This run uses the IHP SG13G2 PDK with a modified .lib file. The gates' delay, capacitance and power values were changed, so the results differ from those of the original IHP SG13G2. The other PDK files (.lef, .gds, wire RC) are unchanged.

### src/rtl/hdmi_timing_ctrl.sv
// HDMI raster timing generator with double-buffered timing registers.
// Drives VDE/hsync/vsync and a one-cycle-early pixel fetch request.
module hdmi_timing_ctrl #(
  parameter int H_ACTIVE = 640,
  parameter int H_FP     = 16,
  parameter int H_SYNC   = 96,
  parameter int H_BP     = 48,
  parameter int V_ACTIVE = 480,
  parameter int V_FP     = 10,
  parameter int V_SYNC   = 2,
  parameter int V_BP     = 33
) (
  input  logic        pixclk,
  input  logic        rst,
  input  logic        enable,
  input  logic        cfg_wr,
  input  logic [2:0]  cfg_addr,
  input  logic [11:0] cfg_wdata,
  input  logic        cfg_commit,
  output logic        commit_done,
  output logic        cfg_err,
  output logic [11:0] counter_x,
  output logic [11:0] counter_y,
  output logic        pix_req,
  output logic        draw_area,
  output logic        hsync,
  output logic        vsync,
  output logic        frame_start,
  output logic        line_start,
  output logic [1:0]  state
);

  typedef enum logic [1:0] {
    IDLE  = 2'd0,
    RUN   = 2'd1,
    DRAIN = 2'd2
  } state_t;

  localparam logic [7:0][11:0] DEFAULTS = {
    12'(V_BP), 12'(V_SYNC), 12'(V_FP), 12'(V_ACTIVE),
    12'(H_BP), 12'(H_SYNC), 12'(H_FP), 12'(H_ACTIVE)
  };

  state_t cur, nxt;
  logic [7:0][11:0] pend, act, pend_eff;
  logic        req, req_nxt;
  logic        apply, reject;
  logic [13:0] a_htot, a_vtot, p_htot, p_vtot;
  logic [13:0] cx, cy;
  logic [13:0] hs_lo, hs_hi, vs_lo, vs_hi;
  logic        p_ok, running, line_end, frame_end;
  logic        hs_cond, vs_cond;

  function automatic logic [13:0] tot4(
    input logic [11:0] a,
    input logic [11:0] b,
    input logic [11:0] c,
    input logic [11:0] d
  );
    return 14'(a) + 14'(b) + 14'(c) + 14'(d);
  endfunction

  // Same-cycle write is folded into the set a commit sees
  always_comb begin
    pend_eff = pend;
    if (cfg_wr) pend_eff[cfg_addr] = cfg_wdata;
  end

  assign a_htot = tot4(act[0], act[1], act[2], act[3]);
  assign a_vtot = tot4(act[4], act[5], act[6], act[7]);
  assign p_htot = tot4(pend_eff[0], pend_eff[1],
                       pend_eff[2], pend_eff[3]);
  assign p_vtot = tot4(pend_eff[4], pend_eff[5],
                       pend_eff[6], pend_eff[7]);

  assign p_ok = (pend_eff[0] != 12'd0) &&
                (pend_eff[4] != 12'd0) &&
                (p_htot <= 14'd4096) &&
                (p_vtot <= 14'd4096);

  assign cx        = {2'b00, counter_x};
  assign cy        = {2'b00, counter_y};
  assign running   = (cur != IDLE);
  assign line_end  = (cx == a_htot - 14'd1);
  assign frame_end = line_end && (cy == a_vtot - 14'd1);

  assign hs_lo = 14'(act[0]) + 14'(act[1]);
  assign hs_hi = hs_lo + 14'(act[2]);
  assign vs_lo = 14'(act[4]) + 14'(act[5]);
  assign vs_hi = vs_lo + 14'(act[6]);

  assign hs_cond = (cx >= hs_lo) && (cx < hs_hi);
  assign vs_cond = (cy >= vs_lo) && (cy < vs_hi);

  assign pix_req = running &&
                   (cx < 14'(act[0])) &&
                   (cy < 14'(act[4]));

  assign state = cur;

  always_comb begin
    nxt = cur;
    unique case (cur)
      IDLE:  if (enable) nxt = RUN;
      RUN:   if (!enable) nxt = frame_end ? IDLE : DRAIN;
      DRAIN: begin
        if (enable)         nxt = RUN;
        else if (frame_end) nxt = IDLE;
      end
      default: nxt = IDLE;
    endcase
  end

  // Commits while the raster runs wait for the frame boundary
  always_comb begin
    apply   = 1'b0;
    reject  = 1'b0;
    req_nxt = req;
    if (cfg_commit) begin
      if (!p_ok) begin
        reject  = 1'b1;
        req_nxt = 1'b0;
      end else if (!running) begin
        apply = 1'b1;
      end else begin
        req_nxt = 1'b1;
      end
    end
    if (running && frame_end && req_nxt) begin
      req_nxt = 1'b0;
      if (p_ok) apply  = 1'b1;
      else      reject = 1'b1;
    end
  end

  always_ff @(posedge pixclk) begin
    if (rst) begin
      cur         <= IDLE;
      req         <= 1'b0;
      pend        <= DEFAULTS;
      act         <= DEFAULTS;
      counter_x   <= 12'd0;
      counter_y   <= 12'd0;
      commit_done <= 1'b0;
      cfg_err     <= 1'b0;
      draw_area   <= 1'b0;
      hsync       <= 1'b0;
      vsync       <= 1'b0;
      line_start  <= 1'b0;
      frame_start <= 1'b0;
    end else begin
      cur         <= nxt;
      req         <= req_nxt;
      commit_done <= apply;
      cfg_err     <= reject;
      if (cfg_wr) pend[cfg_addr] <= cfg_wdata;
      if (apply)  act <= pend_eff;
      if (!running || frame_end) begin
        counter_x <= 12'd0;
        counter_y <= 12'd0;
      end else if (line_end) begin
        counter_x <= 12'd0;
        counter_y <= counter_y + 12'd1;
      end else begin
        counter_x <= counter_x + 12'd1;
      end
      draw_area   <= pix_req;
      hsync       <= running && hs_cond;
      vsync       <= running && vs_cond;
      line_start  <= running && (cx == 14'd0);
      frame_start <= running && (cx == 14'd0) &&
                     (cy == 14'd0);
    end
  end

endmodule
### config.mk
export PLATFORM = ihp-sg13g2
export DESIGN_NAME = hdmi_timing_ctrl
export DESIGN_NICKNAME = d
export VERILOG_FILES = /design/src/rtl/hdmi_timing_ctrl.sv
export SDC_FILE = /design/constraint.sdc
export NUM_CORES = 1
export LEC_CHECK = 0
export ABC_AREA = 1
export BUFFER_PORTS_ARGS = -buffer_cell sg13g2_buf_2
export CORE_ASPECT_RATIO = 1.5
export CORE_MARGIN = 22
export CORE_UTILIZATION = 65
export CTS_BUF_LIST = sg13g2_buf_8
export DETAILED_ROUTE_END_ITERATION = 16
export HOLD_SLACK_MARGIN = 0.06
export LIB_FILES = /design/modified/sg13g2_stdcell_typ_1p20V_25C.lib
export PLACE_DENSITY = 0.95
export SYNTH_ARGS = -nofsm -noshare
export SYNTH_HDL_FRONTEND = slang
export SYNTH_SLANG_ARGS = --single-unit
### constraint.sdc
create_clock -name pixclk -period 7.7 [get_ports pixclk]
set_input_delay 1.54 -clock pixclk [delete_from_list [all_inputs] [get_ports pixclk]]
set_output_delay 1.54 -clock pixclk [all_outputs]
set_load 0.005 [all_outputs]
### ihp-sg13g2_excerpts/config.mk
# Excerpt of ihp-sg13g2/config.mk
# A value set with ?= is a default, which the design's own settings replace.
export DONT_USE_CELLS += \
sg13g2_lgcp_1 \
sg13g2_sighold \
sg13g2_slgcp_1 \
sg13g2_dfrbp_2
export MIN_ROUTING_LAYER    ?= Metal2
export MAX_ROUTING_LAYER    ?= Metal5
### ihp-sg13g2_excerpts/tech.lef
# Excerpt of ihp-sg13g2/lef/sg13g2_tech.lef
LAYER Metal2
  TYPE ROUTING ;
  DIRECTION VERTICAL ;
  PITCH 0.48 ;
  WIDTH 0.20 ;
END Metal2
LAYER Metal3
  TYPE ROUTING ;
  DIRECTION HORIZONTAL ;
  PITCH 0.42 ;
  WIDTH 0.20 ;
END Metal3
LAYER Metal4
  TYPE ROUTING ;
  DIRECTION VERTICAL ;
  PITCH 0.48 ;
  WIDTH 0.20 ;
END Metal4
LAYER Metal5
  TYPE ROUTING ;
  DIRECTION HORIZONTAL ;
  PITCH 0.42 ;
  WIDTH 0.20 ;
END Metal5
# Excerpt of ihp-sg13g2/lef/sg13g2_stdcell.lef
SITE CoreSite
  CLASS CORE ;
  SIZE 0.48 BY 3.78 ;
END CoreSite
### ihp-sg13g2_excerpts/setRC.tcl
# Excerpt of ihp-sg13g2/setRC.tcl
# Resistance in kohm and capacitance in pF, per um of wire. Final timing uses extracted values instead.
set_layer_rc -layer Metal2 -resistance 2.53519E-03 -capacitance 1.69121E-04
set_layer_rc -layer Metal3 -resistance 1.54329E-03 -capacitance 1.82832E-04
set_layer_rc -layer Metal4 -resistance 6.31424E-04 -capacitance 1.66454E-04
set_layer_rc -layer Metal5 -resistance 6.84051E-04 -capacitance 8.57431E-05
set_wire_rc -signal -resistance 2.07259E-03 -capacitance 1.73072E-04
set_wire_rc -clock -resistance 2.48603E-03 -capacitance 1.44812E-04
### ihp-sg13g2_excerpts/modified/cells.lib
/* modified .lib (not the original values) */
/* Excerpt of the modified library that the flow read. It holds, for a selection of cell families,
   the type with the most total area after synthesis (run 1). It also covers part of the worst setup
   path after synthesis (run 1). Delay tables are given for some arcs of that path, cut to the rows
   and columns near its slews and loads. Where several tables fit an arc's edges, the slowest sets
   its delay; tables that set no delay on this path are left out. Further tables are examples, with
   their first few index points only. Everything else is left out. */
/* /design/modified/sg13g2_stdcell_typ_1p20V_25C.lib (modified) */
library (sg13g2_stdcell_typ_1p20V_25C) {
  delay_model : table_lookup;
  capacitive_load_unit (1,pf);
  leakage_power_unit : "1pW";
  time_unit : "1ns";
  voltage_unit : "1V";
  nom_voltage : 1.2;
  power_lut_template (POWER_7x7ds1) {
    variable_1 : input_transition_time;
    variable_2 : total_output_net_capacitance;
  }
  lu_table_template (TIMING_DELAY_7x7ds1) {
    variable_1 : input_net_transition;
    variable_2 : total_output_net_capacitance;
  }
  power_lut_template (passive_POWER_7x1ds1) {
    variable_1 : input_transition_time;
  }
  cell (sg13g2_a21oi_1) {
    area : 9.072;
    cell_leakage_power : 85.8578;
    pin (Y) {
      direction : "output";
      function : "!((A1*A2)+B1)";
      timing () {
        related_pin : "A1";
        timing_sense : negative_unate;
        timing_type : combinational;
        cell_rise (TIMING_DELAY_7x7ds1) {
          index_1 ("0.0186, 0.0966, 0.174");
          index_2 ("0.001, 0.0234");
          values ( \
            "0.0370591, 0.141175", \
            "0.0573918, 0.166818", \
            "0.0685219, 0.188377" \
          );
        }
      }
    }
    pin (A1) {
      direction : "input";
      capacitance : 0.00394824;
    }
    pin (A2) {
      direction : "input";
      capacitance : 0.00399483;
    }
    pin (B1) {
      direction : "input";
      capacitance : 0.00377056;
    }
  }
  cell (sg13g2_and2_1) {
    area : 9.072;
    cell_leakage_power : 74.3094;
    pin (X) {
      direction : "output";
      function : "(A*B)";
      timing () {
        related_pin : "A";
        timing_sense : positive_unate;
        timing_type : combinational;
        cell_rise (TIMING_DELAY_7x7ds1) {
          index_1 ("0.0186, 0.0966");
          index_2 ("0.001, 0.0234, 0.039");
          values ( \
            "0.053701, 0.109416, 0.144816", \
            "0.0797746, 0.136278, 0.171616" \
          );
        }
      }
    }
    pin (A) {
      direction : "input";
      capacitance : 0.00287309;
    }
    pin (B) {
      direction : "input";
      capacitance : 0.00286582;
    }
  }
  cell (sg13g2_buf_1) {
    area : 7.2576;
    cell_leakage_power : 107.007;
    pin (X) {
      direction : "output";
      function : "A";
    }
    pin (A) {
      direction : "input";
      capacitance : 0.00217285;
    }
  }
  cell (sg13g2_buf_16) {
    area : 45.36;
    pin (X) {
      direction : "output";
      function : "A";
      timing () {
        related_pin : "A";
        timing_sense : positive_unate;
        timing_type : combinational;
        cell_fall (TIMING_DELAY_7x7ds1) {
          index_1 ("0.0186, 0.0966, 0.174");
          index_2 ("0.001, 0.3744, 0.624");
          values ( \
            "0.0580731, 0.119195, 0.152087", \
            "0.0921444, 0.154457, 0.187268", \
            "0.114766, 0.178957, 0.211879" \
          );
        }
      }
    }
    pin (A) {
      direction : "input";
      capacitance : 0.0163679;
    }
  }
  cell (sg13g2_buf_4) {
    area : 14.5152;
    pin (X) {
      direction : "output";
      function : "A";
      timing () {
        related_pin : "A";
        timing_sense : positive_unate;
        timing_type : combinational;
        cell_rise (TIMING_DELAY_7x7ds1) {
          index_1 ("0.0186, 0.0966");
          index_2 ("0.001, 0.0936");
          values ( \
            "0.0651937, 0.134754", \
            "0.103557, 0.174206" \
          );
        }
      }
    }
    pin (A) {
      direction : "input";
      capacitance : 0.00355406;
    }
  }
  cell (sg13g2_dfrbpq_1) {
    area : 48.9888;
    cell_leakage_power : 566.673;
    pin (Q) {
      direction : "output";
      function : "IQ";
      timing () {
        related_pin : "CLK";
        timing_sense : non_unate;
        timing_type : rising_edge;
        cell_rise (TIMING_DELAY_7x7ds1) {
          index_1 ("0.0186, 0.0966");
          index_2 ("0.001, 0.0234");
          values ( \
            "0.179759, 0.254789", \
            "0.222965, 0.298657" \
          );
        }
      }
    }
    pin (CLK) {
      direction : "input";
      capacitance : 0.00312974;
      internal_power () {
        rise_power (passive_POWER_7x1ds1) {
          index_1 ("0.0186, 0.0966");
          values ( \
            "0.00662808, 0.0063963" \
          );
        }
      }
    }
    pin (D) {
      direction : "input";
      capacitance : 0.00160417;
    }
    pin (RESET_B) {
      direction : "input";
      capacitance : 0.00574793;
    }
    ff (IQ,IQN) {
      clear : "RESET_B'";
      clocked_on : "CLK";
      next_state : "D";
    }
  }
  cell (sg13g2_inv_1) {
    area : 5.4432;
    cell_leakage_power : 40.9521;
    pin (Y) {
      direction : "output";
      function : "!(A)";
      timing () {
        related_pin : "A";
        timing_sense : negative_unate;
        timing_type : combinational;
        cell_rise (TIMING_DELAY_7x7ds1) {
          index_1 ("0.0186, 0.0966, 0.174");
          index_2 ("0.001, 0.0234");
          values ( \
            "0.0183026, 0.0755582", \
            "0.0354517, 0.113367", \
            "0.0440188, 0.143317" \
          );
        }
      }
    }
    pin (A) {
      direction : "input";
      capacitance : 0.00298215;
    }
  }
  cell (sg13g2_nand2_1) {
    area : 7.2576;
    cell_leakage_power : 54.4346;
    pin (Y) {
      direction : "output";
      function : "!(A*B)";
    }
    pin (A) {
      direction : "input";
      capacitance : 0.00378057;
    }
    pin (B) {
      direction : "input";
      capacitance : 0.00390134;
    }
  }
  cell (sg13g2_nand2_2) {
    area : 10.8864;
    pin (Y) {
      direction : "output";
      function : "!(A*B)";
      timing () {
        related_pin : "A";
        timing_sense : negative_unate;
        timing_type : combinational;
        cell_fall (TIMING_DELAY_7x7ds1) {
          index_1 ("0.0186, 0.0966, 0.174");
          index_2 ("0.001, 0.0468");
          values ( \
            "0.02304, 0.106644", \
            "0.0403913, 0.141005", \
            "0.0501813, 0.17085" \
          );
        }
      }
    }
    pin (A) {
      direction : "input";
      capacitance : 0.00732502;
    }
    pin (B) {
      direction : "input";
      capacitance : 0.0074842;
    }
  }
  cell (sg13g2_nor2_1) {
    area : 7.2576;
    cell_leakage_power : 83.7527;
    pin (Y) {
      direction : "output";
      function : "!(A+B)";
      internal_power () {
        related_pin : "B";
        rise_power (POWER_7x7ds1) {
          index_1 ("0.0186, 0.0966, 0.174");
          index_2 ("0.001, 0.0234");
          values ( \
            "0.00145998, 0.00173305", \
            "0.00140546, 0.0015675", \
            "0.00150617, 0.00155305" \
          );
        }
      }
    }
    pin (A) {
      direction : "input";
      capacitance : 0.00398329;
    }
    pin (B) {
      direction : "input";
      capacitance : 0.00382397;
    }
  }
  cell (sg13g2_nor2b_1) {
    area : 9.072;
    pin (Y) {
      direction : "output";
      function : "!(A+!B_N)";
      timing () {
        related_pin : "A";
        timing_sense : negative_unate;
        timing_type : combinational;
        cell_fall (TIMING_DELAY_7x7ds1) {
          index_1 ("0.0186, 0.0966, 0.174");
          index_2 ("0.001, 0.0234, 0.039");
          values ( \
            "0.0163987, 0.0552844, 0.0811583", \
            "0.0323094, 0.089841, 0.117962", \
            "0.040861, 0.115613, 0.14863" \
          );
        }
      }
    }
    pin (A) {
      direction : "input";
      capacitance : 0.00382976;
    }
    pin (B_N) {
      direction : "input";
      capacitance : 0.00296837;
    }
  }
  cell (sg13g2_o21ai_1) {
    area : 9.072;
    cell_leakage_power : 148.169;
    pin (Y) {
      direction : "output";
      function : "!((A1+A2)*B1)";
      timing () {
        related_pin : "A2";
        timing_sense : negative_unate;
        timing_type : combinational;
        cell_fall (TIMING_DELAY_7x7ds1) {
          index_1 ("0.0186, 0.0966");
          index_2 ("0.001, 0.0234, 0.039");
          values ( \
            "0.0287054, 0.0975813, 0.144438", \
            "0.0456729, 0.123181, 0.170643" \
          );
        }
      }
    }
    pin (A1) {
      direction : "input";
      capacitance : 0.00374242;
    }
    pin (A2) {
      direction : "input";
      capacitance : 0.00370807;
    }
    pin (B1) {
      direction : "input";
      capacitance : 0.00356269;
    }
  }
  cell (sg13g2_or2_1) {
    area : 9.072;
    cell_leakage_power : 66.6391;
    pin (X) {
      direction : "output";
      function : "(A+B)";
      timing () {
        related_pin : "A";
        timing_sense : positive_unate;
        timing_type : combinational;
        cell_rise (TIMING_DELAY_7x7ds1) {
          index_1 ("0.0186, 0.0966");
          index_2 ("0.001, 0.0234");
          values ( \
            "0.0546757, 0.118671", \
            "0.0907245, 0.155227" \
          );
        }
      }
    }
    pin (A) {
      direction : "input";
      capacitance : 0.00343156;
    }
    pin (B) {
      direction : "input";
      capacitance : 0.003193;
    }
  }
  cell (sg13g2_tiehi) {
    area : 7.2576;
    cell_leakage_power : 56.9048;
    pin (L_HI) {
      direction : "output";
      function : "1";
    }
  }
  cell (sg13g2_xnor2_1) {
    area : 14.5152;
    cell_leakage_power : 223.982;
    pin (Y) {
      direction : "output";
      function : "!(A^B)";
      internal_power () {
        related_pin : "B";
        rise_power (POWER_7x7ds1) {
          index_1 ("0.0186, 0.0966");
          index_2 ("0.001, 0.0234");
          values ( \
            "0.00803421, 0.00800082", \
            "0.00769364, 0.00785287" \
          );
        }
      }
    }
    pin (A) {
      direction : "input";
      capacitance : 0.00702724;
    }
    pin (B) {
      direction : "input";
      capacitance : 0.00636039;
    }
  }
  cell (sg13g2_xor2_1) {
    area : 14.5152;
    pin (X) {
      direction : "output";
      function : "(A^B)";
      timing () {
        related_pin : "B";
        timing_sense : positive_unate;
        timing_type : combinational;
        when : "!A";
        cell_fall (TIMING_DELAY_7x7ds1) {
          index_1 ("0.0186, 0.0966");
          index_2 ("0.001, 0.0234, 0.039");
          values ( \
            "0.0599137, 0.104988, 0.13103", \
            "0.0830117, 0.129155, 0.155419" \
          );
        }
      }
    }
    pin (A) {
      direction : "input";
      capacitance : 0.00718159;
    }
    pin (B) {
      direction : "input";
      capacitance : 0.00641951;
    }
  }
}
Results with the modified .lib:
### After elaboration in Yosys (flattened, before gate mapping)

Index checks and enable logic that the tools add are counted.

| storage, ports and cells | value |
|---|---|
| register bits | 226 |
| output and inout port bits | 34 |
| input bits | 20 |

| cells by class | value |
|---|---|
| muxes and demuxes | 22 |
| $add $sub $neg | 16 |
| $lt $le $gt $ge | 10 |
| reduce and logical (&&, ||, !) cells | 27 |
| equality and inequality tests | 7 |

Operator list:

| kind | count |
|---|---|
| 96-bit bitwise mux | 1 |
| 96-bit two-way mux | 1 |
| 13-bit by 12-bit adder with 14-bit output | 4 |
| 14-bit by 12-bit adder with 14-bit output | 4 |
| 12-bit by 12-bit adder with 13-bit output | 4 |
| 12-bit demux with 3-bit select | 1 |
| 12-bit by 14-bit == test with 1-bit output | 2 |
| 14-bit by 13-bit <= comparator with 1-bit output, second input constant | 2 |
| 14-bit logical NOT | 2 |
| 12-bit by 14-bit less-than comparator with 1-bit output | 2 |
| 14-bit by 1-bit subtractor with 14-bit output, second input constant | 2 |
| 12-bit by 13-bit >= comparator with 1-bit output | 2 |
| 12-bit by 1-bit adder with 12-bit output, second input constant | 2 |
| 12-bit less-than comparator | 2 |
| 12-bit nonzero test | 2 |
| 1-bit logical AND | 15 |
| 1-bit two-way mux | 12 |
| 12-bit two-way mux | 1 |
| 2-bit two-way mux | 5 |
| 2-bit one-hot mux with 3 select lines | 1 |
| 3-bit by 4-bit less-than comparator with 1-bit output, second input constant | 1 |
| 2-bit inequality test, second input constant | 2 |
| 2-bit OR reduction | 2 |
| 3-bit by 1-bit >= comparator with 1-bit output, second input constant | 1 |
| other kinds (9) | 9 |

### Depth between registers and ports, before layout

Gate-level depths: netlist (run 1).

| logic depth | value |
|---|---|
| depth in word-level cells | 16 |
| gate-level depth with buffers | 41 |
| mapped depth without buffers | 37 |

### Worst setup path before layout (run 1)

Ideal clock, no wire load.

| path | value |
|---|---|
| path type | input-to-reg |
| start | input cfg_addr[1] |
| end | register act[10] (netlist name) |
| data arrival time | 4089 ps |
| stages | 40 |
| slack | 3476 ps |
| data required time | 7565 ps |
| path buffers | 8 |
| path through | buf_2 -> nor2_2 -> nor2b_1 -> buf_4 -> buf_8 -> o21ai_1 -> buf_1 -> xor2_1 -> xnor2_1 -> xnor2_1 -> xnor2_1 -> xor2_1 -> nand2_1 -> nor2_1 -> nor2b_1 -> nor2b_2 -> nor2_2 -> nor2_1 -> [... 4 more ...] -> nor2b_1 -> nor2_2 -> xor2_1 -> nand2_1 -> nand2_1 -> nand2_1 -> nor2_2 -> buf_8 -> nor2b_1 -> nor2_1 -> nand2_2 -> o21ai_1 -> nand2_2 -> buf_8 -> buf_16 -> buf_8 -> nand2_2 -> nor2b_2 |

| on the way | value |
|---|---|
| word-level cells in the longest chain between the ends | 16 |
| elaborated cells on any way between the ends | 27 |

RTL lines:

| item | line | text |
|---|---|---|
| start, declared | 17 | `input logic [2:0] cfg_addr,` |
| 3-bit by 4-bit less-than comparator with 1-bit output (not written as such) / 3-bit by 1-bit >= comparator with 1-bit output (equally long branches) | 66 | `if (cfg_wr) pend_eff[cfg_addr] = cfg_wdata;` |
| 1-bit logical AND (not written as such) | 66 |  |
| 12-bit two-way mux (not written as such) | 66 |  |
| 12-bit demux with 3-bit select (*) | 66 |  |
| 96-bit bitwise mux (*) | 66 |  |
| 96-bit two-way mux (*) | - |  |
| 12-bit by 12-bit adder with 13-bit output | 60 | `return 14'(a) + 14'(b) + 14'(c) + 14'(d);` |
| 13-bit by 12-bit adder with 14-bit output | 60 |  |
| 14-bit by 12-bit adder with 14-bit output | 60 |  |
| 14-bit by 13-bit <= comparator with 1-bit output | 78 | `(p_htot <= 14'd4096) &&` |
| 1-bit logical AND | 77 | `(pend_eff[4] != 12'd0) &&` |
| 1-bit logical AND | 78 |  |
| 1-bit two-way mux | 120 | `if (!p_ok) begin` |
| 1-bit two-way mux | 119 | `if (cfg_commit) begin` |
| 1-bit two-way mux / 1-bit logical AND (equally long branches) | 131, 129 |  |
| 1-bit two-way mux | 129 | `if (running && frame_end && req_nxt) begin` |
| end signal, assigned | 157 | `if (apply) act <= pend_eff;` |
| end, declared | 45 | `logic [7:0][11:0] pend, act, pend_eff;` |

Mark *: on every way between the ends. The rest lies on a longest branch, timed or not.
A chain may end at the register's enable or synchronous reset.

### Final worst setup path (run 1)

| path | value |
|---|---|
| start | input cfg_wr |
| end | register act[85] (netlist name) |

| on the way | value |
|---|---|
| word-level cells in the longest chain between the ends | 11 |
| elaborated cells on any way between the ends | 21 |

RTL lines:

| item | line | text |
|---|---|---|
| start, declared | 16 | `input logic cfg_wr,` |
| 96-bit two-way mux (*) | - |  |
| 12-bit by 12-bit adder with 13-bit output | 60 |  |
| 13-bit by 12-bit adder with 14-bit output | 60 |  |
| 14-bit by 12-bit adder with 14-bit output | 60 |  |
| 14-bit by 13-bit <= comparator with 1-bit output | 78 |  |
| 1-bit logical AND | 77 |  |
| 1-bit logical AND | 78 |  |
| 1-bit two-way mux | 120 |  |
| 1-bit two-way mux | 119 |  |
| 1-bit two-way mux / 1-bit logical AND (equally long branches) | 131, 129 |  |
| 1-bit two-way mux | 129 |  |

Marked as above.

### Use of the excerpt's cells after synthesis (run 1)

Instances and area:

| library cell | count | area of all instances (um2) |
|---|---|---|
| dfrbpq_1 | 226 | 11071.5 |
| nor2_1 | 444 | 3222.4 |
| xnor2_1 | 205 | 2975.6 |
| nand2_1 | 357 | 2591.0 |
| nor2b_1 | 215 | 1950.5 |
| inv_1 | 255 | 1388.0 |
| a21oi_1 | 131 | 1188.4 |
| o21ai_1 | 100 | 907.2 |
| buf_1 | 113 | 820.1 |
| xor2_1 | 56 | 812.9 |
| nand2_2 | 25 | 272.2 |
| buf_4 | 14 | 203.2 |
| buf_16 | 2 | 90.7 |
| and2_1 | 7 | 63.5 |
| or2_1 | 4 | 36.3 |
| tiehi | 1 | 7.3 |
| other types (18) | 390 | 4172.7 |
| total | 2545 | 31773.4 |

### Worst setup path after synthesis (run 1), arc by arc

Ideal clock, no wire load.

| launch | value |
|---|---|
| path type | input-to-reg |
| input arrival | 1.5400 ns |

Arc by arc:

| library cell | timing arc | transitions | slew at the input (ns) | fanout | load capacitance (pF) | arc delay (ns) |
|---|---|---|---|---|---|---|
| buf_2 | A->X | fall->fall | 0.0000 | 4 | 0.0204 | 0.0721 |
| nor2_2 | B->Y | fall->rise | 0.0399 | 2 | 0.0108 | 0.0511 |
| nor2b_1 | B_N->Y | rise->rise | 0.0490 | 1 | 0.0037 | 0.0756 |
| buf_4 | A->X | rise->rise | 0.0481 | 6 | 0.0276 | 0.0998 |
| buf_8 | A->X | rise->rise | 0.0418 | 10 | 0.0379 | 0.0751 |
| o21ai_1 | A2->Y | rise->fall | 0.0305 | 1 | 0.0021 | 0.0349 |
| buf_1 | A->X | fall->fall | 0.0253 | 5 | 0.0213 | 0.0972 |
| xor2_1 | B->X | fall->fall | 0.0678 | 1 | 0.0063 | 0.0854 |
| xnor2_1 | B->Y | fall->rise | 0.0507 | 3 | 0.0141 | 0.1027 |
| xnor2_1 | B->Y | rise->rise | 0.1121 | 1 | 0.0064 | 0.0896 |
| xnor2_1 | B->Y | rise->rise | 0.0709 | 2 | 0.0104 | 0.0916 |
| xor2_1 | B->X | rise->rise | 0.0914 | 3 | 0.0139 | 0.1328 |
| [... 16 more ...] | - | - | - | - | - | - |
| nor2_2 | A->Y | fall->rise | 0.0484 | 1 | 0.0084 | 0.0534 |
| buf_8 | A->X | rise->rise | 0.0410 | 5 | 0.0192 | 0.0680 |
| nor2b_1 | A->Y | rise->fall | 0.0222 | 2 | 0.0077 | 0.0290 |
| nor2_1 | B->Y | fall->rise | 0.0287 | 1 | 0.0074 | 0.0577 |
| nand2_2 | A->Y | rise->fall | 0.0618 | 2 | 0.0077 | 0.0462 |
| o21ai_1 | A1->Y | fall->rise | 0.0355 | 2 | 0.0158 | 0.1294 |
| nand2_2 | A->Y | rise->fall | 0.1387 | 1 | 0.0081 | 0.0630 |
| buf_8 | A->X | fall->fall | 0.0469 | 7 | 0.0365 | 0.0820 |
| buf_16 | A->X | fall->fall | 0.0276 | 10 | 0.0589 | 0.0715 |
| buf_8 | A->X | fall->fall | 0.0250 | 10 | 0.0477 | 0.0760 |
| nand2_2 | A->Y | fall->rise | 0.0307 | 1 | 0.0036 | 0.0226 |
| nor2b_2 | B_N->Y | rise->rise | 0.0237 | 1 | 0.0016 | 0.0621 |

| end of the path | value |
|---|---|
| data arrival time | 4.0889 ns |
| data required time | 7.5653 ns |
| slack | 3.4765 ns |

Results with the modified .lib:
==> results of run 1 <==
## synthesized netlist by cell type (all sizes together)
cell,instances
nand3b,1
nand3,97
and2,7
nor2b,228
nor3,90
o21ai,100
and4,1
or2,4
nand2b,53
tiehi,1
nand4,13
dfrbpq,226
xor2,56
a221oi,19
nor4,17
a22oi,10
inv,259
xnor2,205
nor2,466
and3,3
a21o,4
nand2,382
buf,166
a21oi,137
## where the power goes
part	internal, mW	switching [mW]
clock network	0.431	0.322
registers	0.999	0.0364
logic	0.630	1.19
total	2.06	1.55
## worst min path at each step
stage,from,endpoint,slack [ps]
floorplan,act[29],act[29],290
global placement,req,req,310
detailed placement,act[29],act[29],310
CTS,req,req,330
global route,req,req,340
finish,req,req,330
## final cells by class
cell class / instances / area [sq um]
clock inverter: 1 / 18.1
inverter: 259 / 1420
multi-input combinational: 1893 / 17600
fill: 2261 / 14400
tie: 226 / 1640
sequential: 226 / 11100
clock buffer: 41 / 967
timing repair buffer: 158 / 1240
## cells by family (layout without fill, tap and decap cells)
kind of cell    Yosys count  after routing  synth area share [%]
compound gates          270            270                  8.24
xor+xnor                261            261                  11.9
buf+inv                 425            459                  9.84
flops                   226            226                  34.8
other cells               1            226                0.0228
simple gates           1362           1362                  35.1
## per-stage QoR
stage,hold WS [ps],util (%),instance area [sq um],power [mW]
finish,330,70.2,33900,3.61
global route,342,70.2,33900,3.83
CTS,326,70.2,33900,3.58
detailed placement,309,68.2,32900,2.82
global placement,314,68.2,32900,2.72
floorplan,294,-,33400,2.58
## registers in the layout, indices dropped and copies added, names as in the netlist
signal,count
act,96
cfg_err,1
commit_done,1
counter_x,12
counter_y,12
draw_area,1
frame_start,1
hsync,1
line_start,1
pend,96
req,1
state,2
vsync,1
## tightest hold or removal path, delay by kind of cell (launching register included)
kind,cells,cell delay [ps]
flops,1,200
compound gates,1,60
simple gates,1,40
## metal layers
metal | part of all wire, % | global-route usage (%) | vias to the layer above
Metal1 | - | - | 8366
Metal2 | 52 | 30.9 | 7158
Metal3 | 38 | 15.5 | 848
Metal4 | 9.9 | 1.31 | 14
Metal5 | 0.15 | 0 | -
==> results.md, run 1 <==
| Quantity | Value |
|:---|:---|
| Outcome | finished clean |
| Class of the tightest hold or removal check | reg -> reg |
| Terminus of the critical flop-to-flop path | act[85] |
| Metal2 layer wirelength in the final routing | 31400 um |
| Fraction of the cycle the final worst path needs | 68.7% |
| Setup TNS after final layout | 0 ps |
| Family with the most delay on the worst path | simple AND/OR/NAND/NOR gates |
| Post-layout nets | 2822 |
| Largest area contributor in the synthesized netlist | dfrbpq_1 |
| Fin Clk Skew | 10.1 ps |
| Metal3 WL | 23400 um |
| Final count of pins violating max slew | 0 |
| Yosys warning total | 1 |
| Number of top-level design ports | 54 |
| Critical path endpoint | act[85] |
| Critical path required time | 7820 ps |
| Setup crit start kind | primary input |
| Count of standard-cell rows | 71 |
| Top achievable clock speed | 0.189 GHz |
| TritonCTS clock tree | done |
| Layout overhead on the synthesized area | 6.77% |
| Drc violations | 0 |
| Per-instance average area after synthesis | 12.5 sq um |
| Highest cell delay on the worst timing path | 270 ps |
| Chip height | 315 um |
| Most common library cell in the layout ignoring fill and taps | nor2_1 |
| Register bit total from synthesis | 226 |
| Critical Path Slowest Stage Cell | nor2b_1 |
| Worst-case register-to-register setup slack | 3800 ps |
| Arrival time of the worst setup path | 5420 ps |
| Vias/cell | 5.84 |
| R2R depth | 36 |
| Max Fanout on Critical Path | 8 |
| Cts bufs inserted | 38 |
| Hpwl dp | 49200 um |
| WL/cell | 21.7 um |
| Total vias in the final route | 16386 |
| Final Worst Setup Slack | 2410 ps |
| Antenna-violating nets left | 0 |
| Number of port buffers | 53 |
| Placer Congestion | 0.501 |
| Nature of the critical path endpoint | flip-flop |
| Critical Path Most Common Cell | nor2b_1 |
| First-pass GRT wire length | 97300 um |
| Tapcells | 0 |
| Overall routing resource usage | 11.4% |
| Most frequent cells in the layout | nor2_1 (444), nand2_1 (357), inv_1 (255) |
| Minimum clock period | 5290 ps |
| Origin of the critical flop-to-flop path | act[0] |
| Maximum count of clock buffers along a single path | 3 |
| Post-CTS setup-driven buffer insertion count | 0 |
| Post-detailed-routing wire length | 60800 um |
| Largest net degree at the start of global routing | 9 |
| Fraction of layout instances using a drive strength above 1 | 6.13% |
| Non-filler cells in the finished layout | 2804 |
| Transition time at the pin with the least slew margin | 386 ps |
| Number of levels in the clock H-tree | 3 |
| Clk Latency, worst-skew pair | 260 ps |
| Starting DRC count in detailed routing | 1199 |
| Critical setup path kind | in -> reg |
| Setup repair after global routing missed its margin | false |
| Hold-critical path depth | 2 |
| First drt pass iteration count | 5 |
| Number of max-fanout violations in the final report | 0 |
| Initial antenna violation count | 0 |
| Placeable core region | 48300 sq um |
| Number of max-cap violations | 0 |
| Synth top area share | 34.8% |
| Buffers plus inverters on the worst setup path | 9 |
| Leakage power | 1070 nW |
| Final number of hold-violating endpoints | 0 |
| Total clock sinks | 226 |
| Clock slew seen by the registers of the worst setup and hold paths | 30 ps |
| Clock Tree Root | buf_8 |
| CTS Hold Bufs | 0 |
| Metal4 layer wire length in the routed design | 6000 um |
| Cell Area, Synth | 31800 sq um |
| Worst Setup Slack post-DPL | 2250 ps |
| Number of global-route vias before repair | 15474 |
| Max-slew headroom | 84.6% |
| Worst setup path start | cfg_wr |
| Gate count of the mapped netlist | 2545 |
| Leftover overflow at the end of global routing | 0 |
| Die Area | 70700 sq um |
| Pwr per Cell Area | 106 nW/um^2 |
| Cells resized by post-CTS repair | 0 |
| DP Cell Count | 2762 |
| Die Width | 225 um |
| Count of endpoints failing setup in the final report | 0 |
| Worst voltage drop across the vdd grid | 3.00 mV |
| Post-synthesis sequential area ratio | 34.8% |
| Number of different library cells in the post-synthesis netlist | 34 |
| Number of antenna diodes | 0 |
| Area contributors post-synth | dfrbpq_1 (35%), nor2_1 (10%), xnor2_1 (9.4%) |
| Effective utilization at floorplan | 65.8% |
| Cell depth of the worst setup path | 38 |
No activity file was read; power rests on OpenSTA's default activity.
==> inputs of run 2 (changes only) <==
==> constraint.sdc (replaced) <==
create_clock -name pixclk -period 5.2 [get_ports pixclk]
set_input_delay 1.04 -clock pixclk [delete_from_list [all_inputs] [get_ports pixclk]]
set_output_delay 1.04 -clock pixclk [all_outputs]
set_load 0.005 [all_outputs]
Results with the modified .lib:
==> run 2 against run 1 <==
Clock power up 49%. Setup slack worse by 1800 ps. Utilization up 0.064 points. Total power up 47%. Register-to-register slack worse by 2400 ps. Combinational power up 46%. Global-route usage about the same. Routed wire length down 0.59%. Hold slack better by 2.4 ps. First-iteration DRC count up 1.7%. Final area about the same. Final cell count up 0.18%. Critical endpoint is now act[72].
==> results.md, run 2 (synthesis gave the netlist of run 1 again) <==
| Quantity | Value |
|:---|:---|
| Outcome | finished clean |
| TritonCTS clock tree | done |
| First-pass GRT wire length | 96800 um |
| Number of global-route vias before repair | 15311 |
| Worst voltage drop across the vdd grid | 3.19 mV |
| Fillcell total | 2286 |
| CTS Hold Bufs | 0 |
| Arrival time of the worst setup path | 4740 ps |
| Class of the tightest hold or removal check | reg -> reg |
| Most frequent cells in the layout | nor2_1 (444), nand2_1 (357), inv_1 (256) |
| Die Width | 225 um |
| Setup crit start kind | primary input |
| First drt pass iteration count | 5 |
| Leftover overflow at the end of global routing | 0 |
| Number of antenna diodes | 0 |
| Count of endpoints failing setup in the final report | 0 |
| Setup repair after global routing missed its margin | false |
| Nature of the critical path endpoint | flip-flop |
| Family with the most delay on the worst path | simple AND/OR/NAND/NOR gates |
| Post-layout nets | 2826 |
| Vias/cell | 5.76 |
| Clock Tree Root | buf_8 |
| Effective utilization at floorplan | 65.8% |
| Fraction of the cycle the final worst path needs | 88.8% |
| Max-slew headroom | 85.1% |
| Tapcells | 0 |
| Fin Clk Skew | 10.9 ps |
| Maximum count of clock buffers along a single path | 3 |
| Hpwl dp | 49500 um |
| Fraction of layout instances using a drive strength above 1 | 6.19% |
| Largest registers | act: 96 flops, pend: 96 flops |
| Final number of hold-violating endpoints | 0 |
| Final count of pins violating max slew | 0 |
| Post-detailed-routing wire length | 60500 um |
| Highest cell delay on the worst timing path | 250 ps |
| Register cell area after layout | 11100 sq um |
| Antenna-violating nets left | 0 |
| Post-CTS setup-driven buffer insertion count | 0 |
| Clk Latency, worst-skew pair | 260 ps |
| Leakage power | 1060 nW |
| Total clock sinks | 226 |
| Placeable core region | 48300 sq um |
| Chip height | 315 um |
| Critical path required time | 5320 ps |
| Cts bufs inserted | 38 |
| Number of levels in the clock H-tree | 3 |
| WL/cell | 21.5 um |
| Top achievable clock speed | 0.216 GHz |
| Number of port buffers | 53 |
| Total vias in the final route | 16190 |
| Number of max-fanout violations in the final report | 0 |
| Number of max-cap violations | 0 |
| Max Fanout on Critical Path | 8 |
| Transition time at the pin with the least slew margin | 374 ps |
| Initial antenna violation count | 0 |
| Layout overhead on the synthesized area | 6.86% |
| Minimum clock period | 4620 ps |
| Starting DRC count in detailed routing | 1219 |
| Critical Path Slowest Stage Cell | o21ai_1 |
| Critical setup path kind | in -> reg |
| Drc violations | 0 |
| Clock slew seen by the registers of the worst setup and hold paths | 30 ps |
| Overall routing resource usage | 11.4% |
| Pwr per Cell Area | 156 nW/um^2 |
| Combined area of the multi-input logic cells | 17600 sq um |
| Count of standard-cell rows | 71 |
| Number of top-level design ports | 54 |
| Placer Congestion | 0.503 |
| Largest net degree at the start of global routing | 9 |
| Buffers plus inverters on the worst setup path | 7 |
| Most common library cell in the layout ignoring fill and taps | nor2_1 |
| Die Area | 70700 sq um |
| Cells resized by post-CTS repair | 0 |
| Overall power consumption | 5.31 mW |
| Setup TNS after final layout | 0 ps |
==> run 2: cell types whose count changed in the layout (fill, tap and decap cells not counted) <==
cell	previous run	this run
buf_1	105	107
inv_1	255	256
inv_8	1	0
buf_2	53	55
inv_4	0	1
==> run 2: power breakdown <==
| group | internal, mW | total [mW] | switching (mW) |
|---|---|---|---|
| logic | 0.934 | 2.66 | 1.73 |
| clock network | 0.637 | 1.12 | 0.478 |
| registers | 1.48 | 1.53 | 0.0532 |
| total | 3.05 | 5.31 | 2.26 |
==> run 2: worst reg2reg max path, delay by kind of cell (launching register included) <==
kind                   cells  stage delay (ps)
XOR/XNOR                   6              810
flip-flops                 1              280
buffers and inverters      5              670
AO/OA/AOI/OAI              3              490
AND/OR/NAND/NOR           19             1390
==> run 2: layout make-up <==
cell class,count,share of cell area (%)
Multi-Input combinational cell,1893,51.7
Sequential cell,226,32.6
Tie cell,226,4.83
Inverter,259,4.17
Timing Repair Buffer,162,3.76
Clock buffer,41,2.85
Clock inverter,2,0.0481
==> run 2: layer usage <==
layer | share of wire [%] | routed length, um | global-route usage [%] | vias up
Metal2 | 52 | 31600 | 31.2 | 6944
Metal5 | 0.26 | 158 | 0.0488 | -
Metal3 | 38 | 22800 | 15.1 | 820
Metal4 | 9.7 | 5890 | 1.31 | 20
Metal1 | - | - | - | 8406
==> run 2: through the flow <==
stage          setup WS [ps]  hold slack (ps)  util [%]  std cells  area [sq um]
2_1_floorplan           1480              294         -       2770         33400
3_3_place_gp             638              310      68.3       2766         33000
3_5_place_dp             446              316      68.3       2766         33000
4_1_cts                  696              326      70.3       2809         34000
5_1_grt                  330              339      70.3       2809         34000
6_report                 580              332      70.3       2809         34000
==> run 2: final timing paths <==
kind,slack (ps),cells after the start,endpoint,from
worst max-delay path,580,36,act[72],cfg_addr[0]
worst min-delay path,330,2,act[29],act[29]
worst max register to register,1430,33,act[72],act[0]
worst min register to register,330,2,act[29],act[29]
